<file path="config.mk">
export PLATFORM = ihp-sg13g2
export DESIGN_NAME = bcd_rev_timer
export DESIGN_NICKNAME = d
export VERILOG_FILES = /design/src/rtl/timer_pkg.sv /design/src/rtl/bcd_sub.sv /design/src/rtl/bcd_rev_timer.sv
export SDC_FILE = /design/constraint.sdc
export NUM_CORES = 1
export LEC_CHECK = 0
export ABC_CLOCK_PERIOD_IN_PS = 1700
export BUFFER_PORTS_ARGS = -buffer_cell sg13g2_buf_2
export CORE_AREA = 18 18 81 84
export DETAILED_ROUTE_END_ITERATION = 7
export DIE_AREA = 0 0 99 102
export PLACE_DENSITY = 0.65
export SYNTH_ARGS = -nofsm -noshare
export SYNTH_HDL_FRONTEND = slang
export SYNTH_SLANG_ARGS = --single-unit
</file>
<file path="constraint.sdc">
create_clock -name i_clk -period 1.7 [get_ports i_clk]
set_input_delay 0.255 -clock i_clk [delete_from_list [all_inputs] [get_ports i_clk]]
set_output_delay 0.255 -clock i_clk [all_outputs]
set_load 0.02 [all_outputs]
</file>
<file path="src/rtl/timer_pkg.sv">
// Shared types and helpers for the BCD timer: state encoding, nibble width,
// and parameter-time helpers for the BCD limits.
package timer_pkg;

    localparam int BCD_NIBBLE = 4;
    localparam int MAX_DIGITS = 16;

    typedef enum logic [1:0] {
        IDLE  = 2'd0,
        RUN   = 2'd1,
        PAUSE = 2'd2,
        DONE  = 2'd3
    } state_t;

    // All-nines BCD word for the requested digit count, right-aligned in 64 bits.
    function automatic logic [63:0] bcd_all_nines(input int digits);
        logic [63:0] v;
        v = '0;
        for (int i = 0; i < MAX_DIGITS; i++)
            if (i < digits) v[i*BCD_NIBBLE +: BCD_NIBBLE] = 4'd9;
        return v;
    endfunction

    function automatic logic bcd_limit_ok(input logic [63:0] v, input int digits);
        logic ok;
        ok = (v != 64'd0);
        for (int i = 0; i < MAX_DIGITS; i++)
            if (i < digits && v[i*BCD_NIBBLE +: BCD_NIBBLE] > 4'd9) ok = 1'b0;
        return ok;
    endfunction

endpackage

</file>
<file path="src/rtl/bcd_sub.sv">
// Combinational DIGITS-wide BCD subtractor, o_diff = i_a - i_b, with the
// borrow rippling from the ones digit upward. Caller guarantees i_a >= i_b.
module bcd_sub
    import timer_pkg::*;
#(
    parameter int DIGITS = 2
) (
    input  logic [BCD_NIBBLE*DIGITS-1:0] i_a,
    input  logic [BCD_NIBBLE*DIGITS-1:0] i_b,
    output logic [BCD_NIBBLE*DIGITS-1:0] o_diff
);

    always_comb begin
        logic       w_borrow;
        logic [4:0] w_d;
        w_borrow = 1'b0;
        w_d      = '0;
        o_diff   = '0;
        for (int i = 0; i < DIGITS; i++) begin
            w_d = {1'b0, i_a[i*BCD_NIBBLE +: BCD_NIBBLE]}
                - {1'b0, i_b[i*BCD_NIBBLE +: BCD_NIBBLE]}
                - {4'd0, w_borrow};
            // A negative 5-bit result means this digit borrowed: add ten back.
            if (w_d[4]) begin
                o_diff[i*BCD_NIBBLE +: BCD_NIBBLE] = w_d[3:0] + 4'd10;
                w_borrow = 1'b1;
            end else begin
                o_diff[i*BCD_NIBBLE +: BCD_NIBBLE] = w_d[3:0];
                w_borrow = 1'b0;
            end
        end
    end

endmodule

</file>
<file path="src/rtl/bcd_rev_timer.sv">
// Two-mode BCD timer: count-up display (mode A) or LIMIT_B-minus-count
// display (mode B), with start/pause/clear control, terminal pulse and wrap.
module bcd_rev_timer
    import timer_pkg::*;
#(
    parameter int                           DIGITS  = 2,
    parameter logic [BCD_NIBBLE*DIGITS-1:0] LIMIT_B = 'h59,
    parameter bit                           WRAP    = 1'b0
) (
    input  logic                         i_clk,
    input  logic                         i_reset,
    input  logic                         i_tick,
    input  logic                         i_start,
    input  logic                         i_pause,
    input  logic                         i_clear,
    input  logic                         i_mode_sel,
    output logic [BCD_NIBBLE*DIGITS-1:0] o_disp_out,
    output logic                         o_running,
    output logic                         o_done
);

    localparam int          W        = BCD_NIBBLE * DIGITS;
    localparam logic [W-1:0] LIMIT_A = W'(bcd_all_nines(DIGITS));
    localparam bit          LIMIT_OK = bcd_limit_ok(64'(LIMIT_B), DIGITS);

    state_t         r_state, w_state_nxt;
    logic [W-1:0]   r_count, w_count_nxt, w_count_inc, w_limit, w_disp_b;
    logic           r_mode_lat, w_mode_nxt;
    logic           r_done, w_done_nxt;

    assign w_limit = r_mode_lat ? LIMIT_B : LIMIT_A;

    always_comb begin
        logic w_carry;
        w_carry     = 1'b1;
        w_count_inc = r_count;
        for (int i = 0; i < DIGITS; i++) begin
            if (w_carry) begin
                if (r_count[i*BCD_NIBBLE +: BCD_NIBBLE] == 4'd9) begin
                    w_count_inc[i*BCD_NIBBLE +: BCD_NIBBLE] = 4'd0;
                end else begin
                    w_count_inc[i*BCD_NIBBLE +: BCD_NIBBLE] =
                        r_count[i*BCD_NIBBLE +: BCD_NIBBLE] + 4'd1;
                    w_carry = 1'b0;
                end
            end
        end
    end

    // Priority: Clear > Pause > Start > Tick (Reset handled in the register).
    always_comb begin
        w_state_nxt = r_state;
        w_count_nxt = r_count;
        w_mode_nxt  = r_mode_lat;
        w_done_nxt  = 1'b0;
        if (i_clear) begin
            w_state_nxt = IDLE;
            w_count_nxt = '0;
            w_mode_nxt  = 1'b0;
        end else if (i_pause) begin
            if (r_state == RUN) w_state_nxt = PAUSE;
        end else if (i_start && r_state != RUN) begin
            w_state_nxt = RUN;
            if (r_state != PAUSE) begin
                w_mode_nxt  = i_mode_sel;
                w_count_nxt = '0;
            end
        end else if (i_tick && r_state == RUN) begin
            if (WRAP) begin
                if (r_count == w_limit) begin
                    w_count_nxt = '0;
                    w_done_nxt  = 1'b1;
                end else begin
                    w_count_nxt = w_count_inc;
                end
            end else if (w_count_inc == w_limit) begin
                w_count_nxt = w_limit;
                w_state_nxt = DONE;
                w_done_nxt  = 1'b1;
            end else begin
                w_count_nxt = w_count_inc;
            end
        end
    end

    always_ff @(posedge i_clk) begin
        if (i_reset) begin
            r_state    <= IDLE;
            r_count    <= '0;
            r_mode_lat <= 1'b0;
            r_done     <= 1'b0;
        end else begin
            r_state    <= w_state_nxt;
            r_count    <= w_count_nxt;
            r_mode_lat <= w_mode_nxt;
            r_done     <= w_done_nxt;
        end
    end

    bcd_sub #(.DIGITS(DIGITS)) u_sub (
        .i_a    (LIMIT_B),
        .i_b    (r_count),
        .o_diff (w_disp_b)
    );

    assign o_disp_out = r_mode_lat ? w_disp_b : r_count;
    assign o_running  = (r_state == RUN);
    assign o_done     = r_done;

    always @(posedge i_clk) begin
        assert (LIMIT_OK) else $fatal(1, "bcd_rev_timer: LIMIT_B must be nonzero BCD");
    end

endmodule

</file>
Yosys cells after proc, flatten, opt, wreduce, memory -nomap -nowiden
Cells that the tools add are included. Widths: inputs -> output; s select.

Word-level logic and storage cells: 50. Register bits: 12. Output and inout bits: 10. Input port bits: 7.

Equal/unequal tests: 8. Bitwise logic cells: 2. Muxes and demuxes: 19. Add/subtract/negate cells: 7. Reduce and logical (&&, ||, !) cells: 10.

Operators with widths (count): $mux 8 (6); $mux 4 (5); $mux 2 (5); $reduce_and 3->1 (3); $add 4x1->4 const B (2); $add 4x4->4 const B (2); $eq 4x4->1 const B (2); $eq 8x8->1 (1); $ne 2x1->1 const B (3); $reduce_bool 3->1 (2); $reduce_or 5->1 (1); $sub 3x4->5 const A (1); $sub 4x4->5 const A (1); $sub 5x1->5 (1); $mux 1 (3); $eq 2x1->1 const B (1); $logic_and 1x1->1 (2); $ne 2x2->1 const B (1); $not 1->1 (2); $reduce_bool 2->1 (1); $reduce_or 2->1 (1).

Longest topological paths before layout
Gate-level depths: netlist (run 1).

Word-level depth: 8. Depth in mapped cells: 6. Mapped depth without buffers: 5.

By module
A second synthesis (run 1) with hierarchy kept.

Cells, all modules: 234. Area total of the unflattened synthesis: 2826.8 um^2.

By module, submodules not included: bcd_rev_timer (cells an instance 119, seq. area each 587.9 um^2, times used 1, area an instance 1642.0 um^2); bcd_sub (cells an instance 115, seq. area each 0.0 um^2, times used 1, area an instance 1184.8 um^2).

Worst setup path after synthesis (run 1)
No wires, ideal clock.

Path kind: register to output. Start point: register r_count[2]. End point: output port o_disp_out[7]. Cell stages (with the launch flop): 6. Data required time: 1.445 ns. Data arrival time: 0.854 ns. Slack: 0.591 ns. Buffers on the path: 0. Path through: dfrbpq_1 > o21ai_1 > nor2_2 > and2_1 > a22oi_1 > o21ai_1.

Cells in the longest elaborated chain, start to end: 6.

RTL lines: start: declaration (RTL line bcd_rev_timer.sv:27) `logic [W-1:0] r_count, w_count_nxt, w_count_inc, w_limit, w_disp_b;`; start signal: assignment (RTL line bcd_rev_timer.sv:94) `r_count <= w_count_nxt;`; $sub 4x4->5 (*) (RTL line bcd_sub.sv:21) `- {1'b0, i_b[i*BCD_NIBBLE +: BCD_NIBBLE]}`; $mux 1 (*) (RTL line bcd_sub.sv:24) `if (w_d[4]) begin`; $sub 5x1->5 (*) (RTL line bcd_sub.sv:22) `- {4'd0, w_borrow};`; $add 4x4->4 (RTL line bcd_sub.sv:25) `o_diff[i*BCD_NIBBLE +: BCD_NIBBLE] = w_d[3:0] + 4'd10;`; $mux 4 (*) (RTL line bcd_sub.sv:24); $mux 8 (*) (RTL line bcd_rev_timer.sv:106) `assign o_disp_out = r_mode_lat ? w_disp_b : r_count;`; end: declaration (RTL line bcd_rev_timer.sv:17) `output logic [BCD_NIBBLE*DIGITS-1:0] o_disp_out,`.

Mark *: on every way between the ends. The rest lies on a longest branch, timed or not.

Worst setup path in the final report (run 1)
Ends and elaborated chain as after synthesis.

==> key figures, run 1 <==
STA
  – Slew headroom: 90.9%
  – Hold Violations, Final: 0
  – Final Cycle Share: 81.7%
  – Setup-failing EPs final: 0
  – Clock Skew: slightly below 0.006 ns
  – RSZ-0062 raised after global routing: no
  – Max Slew Vio Count: 0
  – Number of max-fanout violations in the final report: 0
  – Setup WS post-layout: between 0.3 and 0.4 ns
  – Final TNS setup: 0 ns
  – Fmax: around 720 MHz
  – Worst slew pin tran: between 0.2 and 0.25 ns
  – Tmin final: approximately 1.4 ns

Logic synthesis
  – Synthesized instance count: about 120
  – Post-synthesis sequential area ratio: between 30% and 40%
  – Post-synthesis mux area share: around 1.0%
  – Simple-gate share of the synthesized area: between 30 and 40%
  – Post-synthesis xor/xnor area fraction: ~6.7%
  – Mean Syn Cell Area: 14.4 um^2
  – Post-synthesis compound-gate area fraction: about 17%
  – Area of the mapped netlist: roughly 0.0017 mm^2
  – Synth unique cells: 30
  – Synth Warn #: 1
  – Main combinational cell family by area after synthesis: simple AND/OR/NAND/NOR gates
  – Synthesized flop and latch total: 12

Detailed routing
  – DR vias/cell: about 5.6
  – Routed Antenna Nets: 0
  – Detailed-route wire length per cell: 18.7 um
  – Drt drc: 0
  – Drt pass-1 iters: 4
  – DRT iter0 DRCs: 55
  – Vias: 834
  – DRT Wirelength: about 2800 um

Clock tree
  – Clk slew on worst S/H paths: around 0.07 ns
  – Clk sink count: 12
  – Post-CTS Setup Inserts: 0
  – Root buffer cell: buf_2
  – Bufs on Longest Clock Path: 2
  – Skew-Pair Late Insertion Delay: between 0.15 and 0.2 ns
  – Num CTS Buffers: 3
  – Cts repair resizes: 0
  – CTS tree: done
  – CTS Hold Bufs: 0
  – Htree depth: 1

Pwr
  – Combinational share of power: under 10%
  – Seq pwr share: 75.7%
  – Leakage: 133 nW
  – Sw Ratio: around 15%
  – Pwr Total: about 0.50 mW
  – Worst vdd ir: between 1.5 and 2 mV
  – Int Power: roughly 0.43 mW
  – Clock power share: about 18%
  – Power density over the cells: 266 mW/mm^2
  – Sw power: 0.0755 mW

Hold path
  – Worst Hold Launch: i_mode_sel
  – Min-Delay Path Class: primary input to flip-flop

Placed design
  – DP HPWL: between 2000 and 2500 um
  – Dpl ws: 0.509 ns
  – Port bufs: 16
  – Placed cell count: around 150
  – Routability cong.: 0.470

Worst setup path
  – Worst-path cell chain: o21ai_1 > nor2_2 > and2_1 > a22oi_1 > o21ai_1 > buf_2
  – Setup crit end kind: output port
  – CP max-delay cell: dfrbpq_1
  – WP data arrival: about 1.1 ns
  – Worst setup startpoint: r_count[2]$_SDFFE_PP0P_
  – Buf/Inv on CP: 1
  – Crit-path max cell delay: roughly 0.28 ns
  – Most used cell, CP: o21ai_1
  – Reg2reg start: r_state[1]$_SDFFE_PP0P_
  – CP required: between 1 and 1.5 ns
  – CP top delay family: compound AO/OA/AOI/OAI gates
  – Crit Path Max Fanout: 7
  – Crit path kind: flip-flop to output port
  – Worst Setup Start Kind: flip-flop

Floorplan
  – Die X: around 99 um
  – Cell Rows: 17
  – Initial Util: 43.4%
  – Die H: 102 um
  – Die area: 0.0101 mm^2
  – Core Region: roughly 0.004 mm^2
  – Num ports: 17
  – N_taps: 0

Final layout
  – Non-filler cells, final: 150
  – Share of layout cells above drive strength 1: 18.0%
  – Fill cell total of the finished layout: 263
  – Layout Area Growth over Synthesis: 8.96%
  – Diode count: 0
  – Nets@finish: 159

GRT
  – GRT Total Usage: slightly above 4%
  – Vias in the first global route: between 800 and 900
  – Grt ovf: 0
  – Largest net degree at the start of global routing: 9
  – Initial antenna violation count: 0
  – First-pass GRT wire length: around 4700 um

Status
  – Status: complete, no violations

Job
  – Max cap viols: 0
-- metal layers --
| layer | global-route usage, % | wire [um] | vias to the layer above |
|---|---|---|---|
| Metal1 | - | - | 470 |
| Metal2 | 11.7 | 1740 | 346 |
| Metal3 | 5.28 | 985 | 18 |
| Metal4 | 0 | 71 | 0 |
| Metal5 | 0 | 0 | - |
-- power groups by stage --
stage          sequential [mW]  combinational [mW]  clock [mW]
2_1_floorplan            0.388              0.0234           0
3_3_place_gp             0.389              0.0314           0
3_5_place_dp             0.389              0.0319           0
4_1_cts                  0.381              0.0320      0.0943
5_1_grt                  0.380              0.0361       0.105
6_report                 0.381              0.0320      0.0905
-- cells in the final DEF (no fill, tap or decap) --
master	instances
or2_1	2
mux2_1	1
or3_1	1
nor2_2	2
nor2b_2	3
a21oi_1	9
and4_1	1
buf_1	7
nand3b_1	6
nor3_1	2
a221oi_1	2
nand3_1	2
nand2b_1	2
dfrbpq_1	12
or4_1	1
nand2b_2	1
buf_2	19
nor2b_1	3
nor2_1	14
and2_1	1
a22oi_1	5
xnor2_1	4
nor4_2	2
o21ai_1	14
nand2_1	12
a21o_1	1
tiehi	12
inv_1	5
xor2_1	4
-- synth_stat cells (all sizes together) --
| cell | number | share of area [%] |
|---|---|---|
| dfrbpq | 12 | 34 |
| a21oi | 9 | 4.7 |
| nor3 | 2 | 1.0 |
| nor2b | 6 | 3.8 |
| tiehi | 1 | 0.42 |
| nand3b | 6 | 4.4 |
| nand2 | 12 | 5.0 |
| buf | 8 | 8.4 |
| nand3 | 2 | 1.0 |
| nor2 | 16 | 7.1 |
| or3 | 1 | 0.73 |
| xor2 | 4 | 3.3 |
| nand2b | 3 | 1.9 |
| or4 | 1 | 0.83 |
| mux2 | 1 | 1.0 |
| o21ai | 14 | 7.3 |
| a221oi | 2 | 1.7 |
| inv | 5 | 1.6 |
| a21o | 1 | 0.73 |
| a22oi | 5 | 3.1 |
| or2 | 2 | 1.0 |
| and4 | 1 | 0.83 |
| and2 | 1 | 0.52 |
| xnor2 | 4 | 3.3 |
| nor4 | 2 | 2.5 |
-- per-stage QoR --
| stage | hold slack (ns) | util, % | area, um^2 |
|---|---|---|---|
| after global routing | 0.251 | 47.3 | 1900 |
| after CTS | 0.264 | 47.3 | 1900 |
| final | 0.266 | 47.3 | 1900 |
| after floorplan | 0.321 | - | 1820 |
| after detailed placement | 0.360 | 46.7 | 1870 |
| after global placement | 0.352 | 46.7 | 1870 |
-- final cells by class --
cell class | instances | area (um^2) | area share (%)
inverter | 5 | 27.2 | 1.43
sequential | 12 | 588 | 31.0
timing repair buffer | 23 | 196 | 10.3
clock buffer | 3 | 27.2 | 1.43
multi-input combinational | 95 | 973 | 51.2
tie | 12 | 87.1 | 4.59
-- worst paths after layout --
path,end,slack (ns),depth (start not counted)
worst min-delay path,r_mode_lat$_SDFFE_PP0P_,0.27,3
worst max-delay path,o_disp_out[7],0.31,6
worst min register to register,r_mode_lat$_SDFFE_PP0P_,0.37,2
worst max register to register,r_count[1]$_SDFFE_PP0P_,0.58,6
-- cells by family after synthesis --
group,Yosys count
other,1
AND/OR/NAND/NOR,55
XOR/XNOR,8
multiplexers,1
AO/OA/AOI/OAI,31
buffers and inverters,13
flip-flops,12
-- flip-flops by register name, summed over array words and instances (netlist names) --
name,flops
r_count,8
o_done,1
r_mode_lat,1
r_state,2
-- worst min-delay path: cells and delay by family --
kind	cells	cell delay [ns]
buf+inv	1	0.06
compound gates	1	0.05
simple gates	1	0.04
No activity file was read; power rests on OpenSTA's default activity.
==> inputs of run 2 (changes only) <==
Settings changed: ABC_CLOCK_PERIOD_IN_PS 1700 to 1200, PLACE_DENSITY 0.65 to 0.68.
Clock period 1.7 ns to 1.2 ns, I/O delays scaled along.
==> key figures, run 2 (synthesis results as in run 1) <==
Worst setup path
  – Worst Setup Start Kind: flip-flop
  – Crit Path Max Fanout: 5 (-2)
  – WP data arrival: 1.02 ns (-0.11 ns)
  – CP required: 1.02 ns (-0.42 ns)
  – Crit path kind: flip-flop to output port
  – Setup crit end kind: output port

Detailed routing
  – Wl on Metal2: 1850 um (+5.9%)
  – Drt pass-1 iters: 4 (unchanged)
  – Routed wl Metal3: 1090 um (+10%)
  – DRT iter0 DRCs: 55 (unchanged)
  – DR vias/cell: 5.91 (+6.3%)
  – Routed Antenna Nets: 0 (unchanged)
  – DRT Wirelength: 3060 um (+9.2%)
  – Vias: 916 (+9.8%)
  – Drt drc: 0 (unchanged)
  – Detailed-route wire length per cell: 19.7 um (+5.7%)
  – Metal4 wire len: 124 um (+75%)

Clock tree
  – Clk slew on worst S/H paths: 0.06 ns (about the same)
  – Bufs on Longest Clock Path: 2 (unchanged)
  – Htree depth: 1 (unchanged)
  – Num CTS Buffers: 3 (unchanged)
  – Root buffer cell: buf_2
  – CTS tree: done
  – Skew-Pair Late Insertion Delay: 0.16 ns (about the same)
  – Clk sink count: 12 (unchanged)
  – CTS Hold Bufs: 0 (unchanged)

STA
  – Setup WS post-layout: -0.00115 ns (-0.313 ns)
  – Number of max-fanout violations in the final report: 0 (unchanged)
  – RSZ-0062 raised after global routing: yes
  – Tmin final: 1.20 ns
  – Setup-failing EPs final: 1 (+1)
  – Max Slew Vio Count: 0 (unchanged)
  – Clock Skew: 0.000235 ns (-0.00559 ns)
  – Worst slew pin tran: 0.237 ns (+0.00932 ns)
  – Slew headroom: 90.5% (-0.37 points)
  – Hold Violations, Final: 0 (unchanged)
  – Fmax: about 830 MHz
  – Final Cycle Share: 100%

GRT
  – First-pass GRT wire length: 4880 um (+4.8%)
  – GRT Total Usage: 4.28% (+0.20 points)
  – Initial antenna violation count: 0 (unchanged)
  – Grt ovf: 0 (unchanged)
  – Largest net degree at the start of global routing: 9 (unchanged)
  – Vias in the first global route: 860 (+2.7%)

Final layout
  – Layout Area Growth over Synthesis: 14.9%
  – Regs by FF count: r_count x8, r_state x2
  – Fill cell total of the finished layout: 254 (-3.4%)
  – Max reg flops: 8 (unchanged)
  – Share of layout cells above drive strength 1: 25.8% (+7.8 points)
  – Most common cell after layout, fill and taps aside: buf_2
  – Top reg by flops: r_count
  – Diode count: 0 (unchanged)
  – Nets@finish: 164 (+3.1%)
  – Most frequent cells in the layout: buf_2 (21), o21ai_1 (14), nor2_1 (12), tiehi (12), nand2_1 (11)

Floorplan
  – Num ports: 17 (unchanged)
  – Core Region: 0.00401 mm^2 (unchanged)
  – Die area: 0.0101 mm^2 (unchanged)
  – N_taps: 0 (unchanged)
  – Initial Util: 43.4% (unchanged)
  – Die X: 99 um (unchanged)
  – Cell Rows: 17 (unchanged)
  – Die H: 102 um (unchanged)

Pwr
  – Pwr Total: 0.715 mW (+42%)
  – Power density over the cells: 357 mW/mm^2 (+35%)
  – Leakage: 131 nW (-2.0%)
  – Worst vdd ir: 1.86 mV (-6.3%)

Status
  – Failing checks: negative setup slack
  – Status: finished with violations

Placed design
  – Dpl ws: 0.137 ns (-0.373 ns)
  – DP HPWL: 2430 um (+6.0%)
  – Routability cong.: 0.458 (-2.6%)
  – Port bufs: 16 (unchanged)

Job
  – Max cap viols: 0 (unchanged)

Hold path
  – Min-Delay Path Class: primary input to flip-flop
[run 2: changes by cell type in the layout (fill, tap and decap cells not counted), sizes merged]
cell / delta
buf: +5
[run 2: stage by stage]
step / instance area [um^2] / std cells / utilization, % / setup TNS [ns] / hold slack, ns
after detailed placement: 1890 / 149 / 47.1 / 0 / 0.355
final: 2000 / 155 / 49.9 / -0.00115 / 0.193
after global placement: 1890 / 149 / 47.1 / 0 / 0.351
after global routing: 2000 / 155 / 49.9 / -0.306 / 0.189
after floorplan: 1820 / 132 / - / 0 / 0.288
after CTS: 1930 / 153 / 48.1 / -0.0154 / 0.183
[run 2: repair_timing]
action / CTS / global route
endpoints found under the setup margin: 3 / 6
pin swaps: 2 / 3
resized for setup: 4 / 12
setup buffers: 1 / 2
[run 2: layout make-up]
class | instances | area (um^2) | share of cell area (%)
Tie cell | 12 | 87.1 | 4.35
Clock buffer | 3 | 27.2 | 1.36
Timing Repair Buffer | 28 | 269 | 13.4
Multi-Input combinational cell | 95 | 996 | 49.8
Inverter | 5 | 27.2 | 1.36
Sequential cell | 12 | 595 | 29.7
[run 2: critical path, stage by stage (launching register included)]
cell and delay [ns]:
dfrbpq_2 0.20, o21ai_1 0.09, nor2_2 0.13, buf_2 0.12, nand2_1 0.07, a21oi_2 0.09, o21ai_1 0.07, buf_2 0.10
[run 2: power by group]
part | internal [mW] | switching, mW
Sequential | 0.539 | 0.00211
Clock | 0.0500 | 0.0770
Combinational | 0.0188 | 0.0276
[run 2: metal layers]
metal	global-route usage [%]	share of wire, %
Metal5	0	0
Metal4	0	4.1
Metal3	5.54	36
Metal2	12.3	60
[run 2: final timing paths]
| kind | from | end | slack, ns | cells after the start |
|---|---|---|---|---|
| max | r_count[1]$_SDFFE_PP0P_ | o_disp_out[6] | -0.001 | 7 |
| max reg2reg | r_state[1]$_SDFFE_PP0P_ | r_count[1]$_SDFFE_PP0P_ | 0.10 | 6 |
| min reg2reg | r_count[4]$_SDFFE_PP0P_ | r_count[4]$_SDFFE_PP0P_ | 0.36 | 2 |
| min | i_mode_sel | r_mode_lat$_SDFFE_PP0P_ | 0.19 | 3 |
==> inputs of run 3 (changes only) <==
Settings changed: CORE_AREA 18 18 81 84 to unset, CORE_UTILIZATION set to 55, DIE_AREA 0 0 99 102 to unset, PLACE_DENSITY 0.68 to 0.78, SYNTH_HIERARCHICAL set to 1.
==> key figures, run 3 <==
Final layout
  – Most common cell after layout, fill and taps aside: buf_1
  – Nets@finish: 343 (+110%)
  – Share of layout cells above drive strength 1: 13.4% (-12 points)
  – Top reg by flops: r_count
  – Layout Area Growth over Synthesis: 28.6%
  – Regs by FF count: r_count x8, r_state x2
  – Diode count: 0 (unchanged)
  – Max reg flops: 8 (unchanged)
  – Most frequent cells in the layout: buf_1 (43), o21ai_1 (26), tiehi (24)

Logic synthesis
  – Top cells by count, synth: o21ai_1 (26), nand2_1 (22), nor2_1 (21)
  – Yosys top cell area share: 20.8% (-13 points)
  – Area of the mapped netlist: 0.00283 mm^2 (+62%)
  – Synth unique cells: 36 (+20%)
  – Mean Syn Cell Area: 12.1 um^2 (-16%)
  – Synth Warn #: 4 (+3)
  – Count leader, synth: o21ai_1
  – Area leader, netlist: dfrbpq_1
  – Synthesized flop and latch total: 12 (unchanged)
  – Post-synthesis sequential area ratio: 20.8% (-13 points)
  – Top_reg_cell synth: dfrbpq_1
  – Synthesized instance count: 234 (+93%)
  – Synth area leaders: dfrbpq_1 (21%), o21ai_1 (8.3%), nand2_1 (5.6%)

Floorplan
  – N_taps: 0 (unchanged)
  – Die X: 107 um (+7.8%)
  – Die H: 107 um (+4.6%)
  – Die area: 0.0114 mm^2 (+13%)
  – Core Region: 0.00483 mm^2 (+21%)
  – Cell Rows: 18 (+1)
  – Num ports: 17 (unchanged)
  – Initial Util: 58.5% (+15 points)

STA
  – Fmax: 560 MHz (-33%)
  – Slew headroom: 85.0% (-5.5 points)
  – Tmin final: 1.78 ns (+0.583 ns)
  – Final Cycle Share: 149% (+49 points)
  – Hold Violations, Final: 0 (unchanged)
  – Clock Skew: 0.00122 ns (+0.000981 ns)
  – Number of max-fanout violations in the final report: 0 (unchanged)
  – Worst slew pin tran: 0.376 ns (+0.139 ns)
  – RSZ-0062 raised after global routing: yes
  – Max Slew Vio Count: 0 (unchanged)
  – Setup-failing EPs final: 7 (+6)
  – Final TNS setup: -2.97 ns (-2.97 ns)
  – Setup WS post-layout: -0.584 ns (-0.583 ns)

Worst setup path
  – Reg2reg start: r_count[3]$_SDFFE_PP0P_
  – Crit path kind: flip-flop to output port
  – R2r worst-path depth: 5 (-1)
  – Worst setup startpoint: r_count[1]$_SDFFE_PP0P_
  – Worst Setup Start Kind: flip-flop
  – Worst setup path endpoint: o_disp_out[6]
  – Setup crit end kind: output port
  – CP required: 1.02 ns (about the same)
  – RR Endpoint: r_count[7]$_SDFFE_PP0P_
  – WP data arrival: 1.60 ns (+0.58 ns)
  – Crit Path Max Fanout: 6 (+1)
  – Reg2reg setup slack: 0.06 ns (-0.04 ns)

Detailed routing
  – Metal4 wire len: 239 um (+93%)
  – DRT iter0 DRCs: 133 (+140%)
  – DR vias/cell: 5.56 (-5.9%)
  – Wl on Metal2: 3320 um (+80%)
  – DRT Wirelength: 5820 um (+91%)
  – Drt pass-1 iters: 4 (unchanged)
  – Detailed-route wire length per cell: 17.4 um (-12%)
  – Drt drc: 0 (unchanged)
  – Routed Antenna Nets: 0 (unchanged)
  – Routed wl Metal3: 2250 um (+110%)
  – Vias: 1862 (+100%)

Hold path
  – Hold depth: 3 (unchanged)
  – Min-Delay Path Class: primary input to flip-flop
  – Worst Hold Launch: i_mode_sel

Pwr
  – Power density over the cells: 241 mW/mm^2 (-33%)
  – Leakage: 86.7 nW (-34%)
  – Worst vdd ir: 2.64 mV (+41%)

Placed design
  – Dpl ws: -0.366 ns (-0.503 ns)
  – Routability cong.: 0.467 (+2.1%)
  – DP HPWL: 4680 um (+93%)
  – Port bufs: 16 (unchanged)

Clock tree
  – CTS Hold Bufs: 0 (unchanged)
  – Skew-Pair Late Insertion Delay: 0.17 ns (about the same)
  – CTS tree: done
  – Clk slew on worst S/H paths: 0.05 ns (about the same)
  – Clk sink count: 12 (unchanged)
  – Htree depth: 1 (unchanged)
  – Root buffer cell: buf_4
  – Bufs on Longest Clock Path: 2 (unchanged)
  – Num CTS Buffers: 3 (unchanged)

GRT
  – Largest net degree at the start of global routing: 11 (+2)
  – Vias in the first global route: 1777 (+110%)
  – Initial antenna violation count: 0 (unchanged)
  – First-pass GRT wire length: 9880 um (+100%)
  – GRT Total Usage: 7.54% (+3.3 points)
  – Grt ovf: 0 (unchanged)

Status
  – Status: finished with violations
  – Failing checks: negative setup slack

Job
  – Max cap viols: 0 (unchanged)
[run 3: worst min-delay path by stage]
stage                              endpoint  slack, ns
global placement    r_mode_lat$_SDFFE_PP0P_       0.38
finish              r_mode_lat$_SDFFE_PP0P_       0.21
detailed placement  r_state[0]$_SDFFE_PP0P_       0.39
floorplan           r_mode_lat$_SDFFE_PP0P_       0.28
CTS                 r_mode_lat$_SDFFE_PP0P_       0.20
global route        r_mode_lat$_SDFFE_PP0P_       0.21
[run 3: cell type report]
| class | count | area, um^2 |
|---|---|---|
| flip-flops and latches | 12 | 591 |
| inverters | 14 | 79.8 |
| tie cells | 41 | 298 |
| clock buffers | 4 | 50.8 |
| repair buffers | 65 | 553 |
| multi-input cells | 199 | 2060 |
| fillers | 268 | 1200 |
[run 3: worst max-delay path, stage by stage, from the launching register on]
cell and delay (ns):
dfrbpq_2 0.20, inv_2 0.03, a221oi_1 0.11, a221oi_1 0.07
buf_2 0.10, nor3_2 0.18, nand2b_2 0.15, o21ai_1 0.07
a221oi_1 0.14, mux2_1 0.13, nand2_1 0.06, o21ai_1 0.06
buf_2 0.13
[run 3: routing by layer]
| layer | up-vias | share of wire, % | GRT usage, % |
|---|---|---|---|
| Metal1 | 1018 | - | - |
| Metal3 | 48 | 39 | 10.4 |
| Metal5 | - | 0.24 | 0 |
| Metal4 | 4 | 4.1 | 0 |
| Metal2 | 792 | 57 | 21.1 |
[run 3: kinds of logic (layout without fill, tap and decap cells)]
| family | after synthesis | after routing | synth area share (%) |
|---|---|---|---|
| buffers and inverters | 21 | 83 | 6.48 |
| other | 2 | 41 | 0.513 |
| muxes | 8 | 8 | 5.13 |
| and+or+nand+nor | 127 | 127 | 42.5 |
| xor gates and xnor gates | 9 | 9 | 4.62 |
| AOI/OAI and AO/OA | 55 | 55 | 20.0 |
| DFF | 12 | 12 | 20.8 |
[run 3: repair_timing]
| item | 4_1_cts | 5_1_grt |
|---|---|---|
| pin swaps | 4 | 7 |
| setup buffers | 4 | 3 |
| resized for setup | 6 | 7 |
| endpoints found under the setup margin | 7 | 9 |
[run 3: metrics by stage]
| step | hold WS [ns] | std cells | utilization, % | area, um^2 | total power, mW |
|---|---|---|---|---|---|
| detailed placement | 0.386 | 325 | 72.0 | 3480 | 0.676 |
| global route | 0.209 | 335 | 75.2 | 3630 | 0.907 |
| CTS | 0.204 | 333 | 74.2 | 3590 | 0.869 |
| finish | 0.211 | 335 | 75.2 | 3630 | 0.874 |
| global placement | 0.378 | 325 | 72.0 | 3480 | 0.673 |
| floorplan | 0.283 | 273 | - | 3120 | 0.650 |
[run 3: power breakdown]
part           switching, mW  total, mW  internal [mW]
sequential           0.00360      0.546          0.543
clock                 0.0935      0.195          0.102
combinational         0.0783      0.133         0.0547
total                  0.175      0.874          0.699
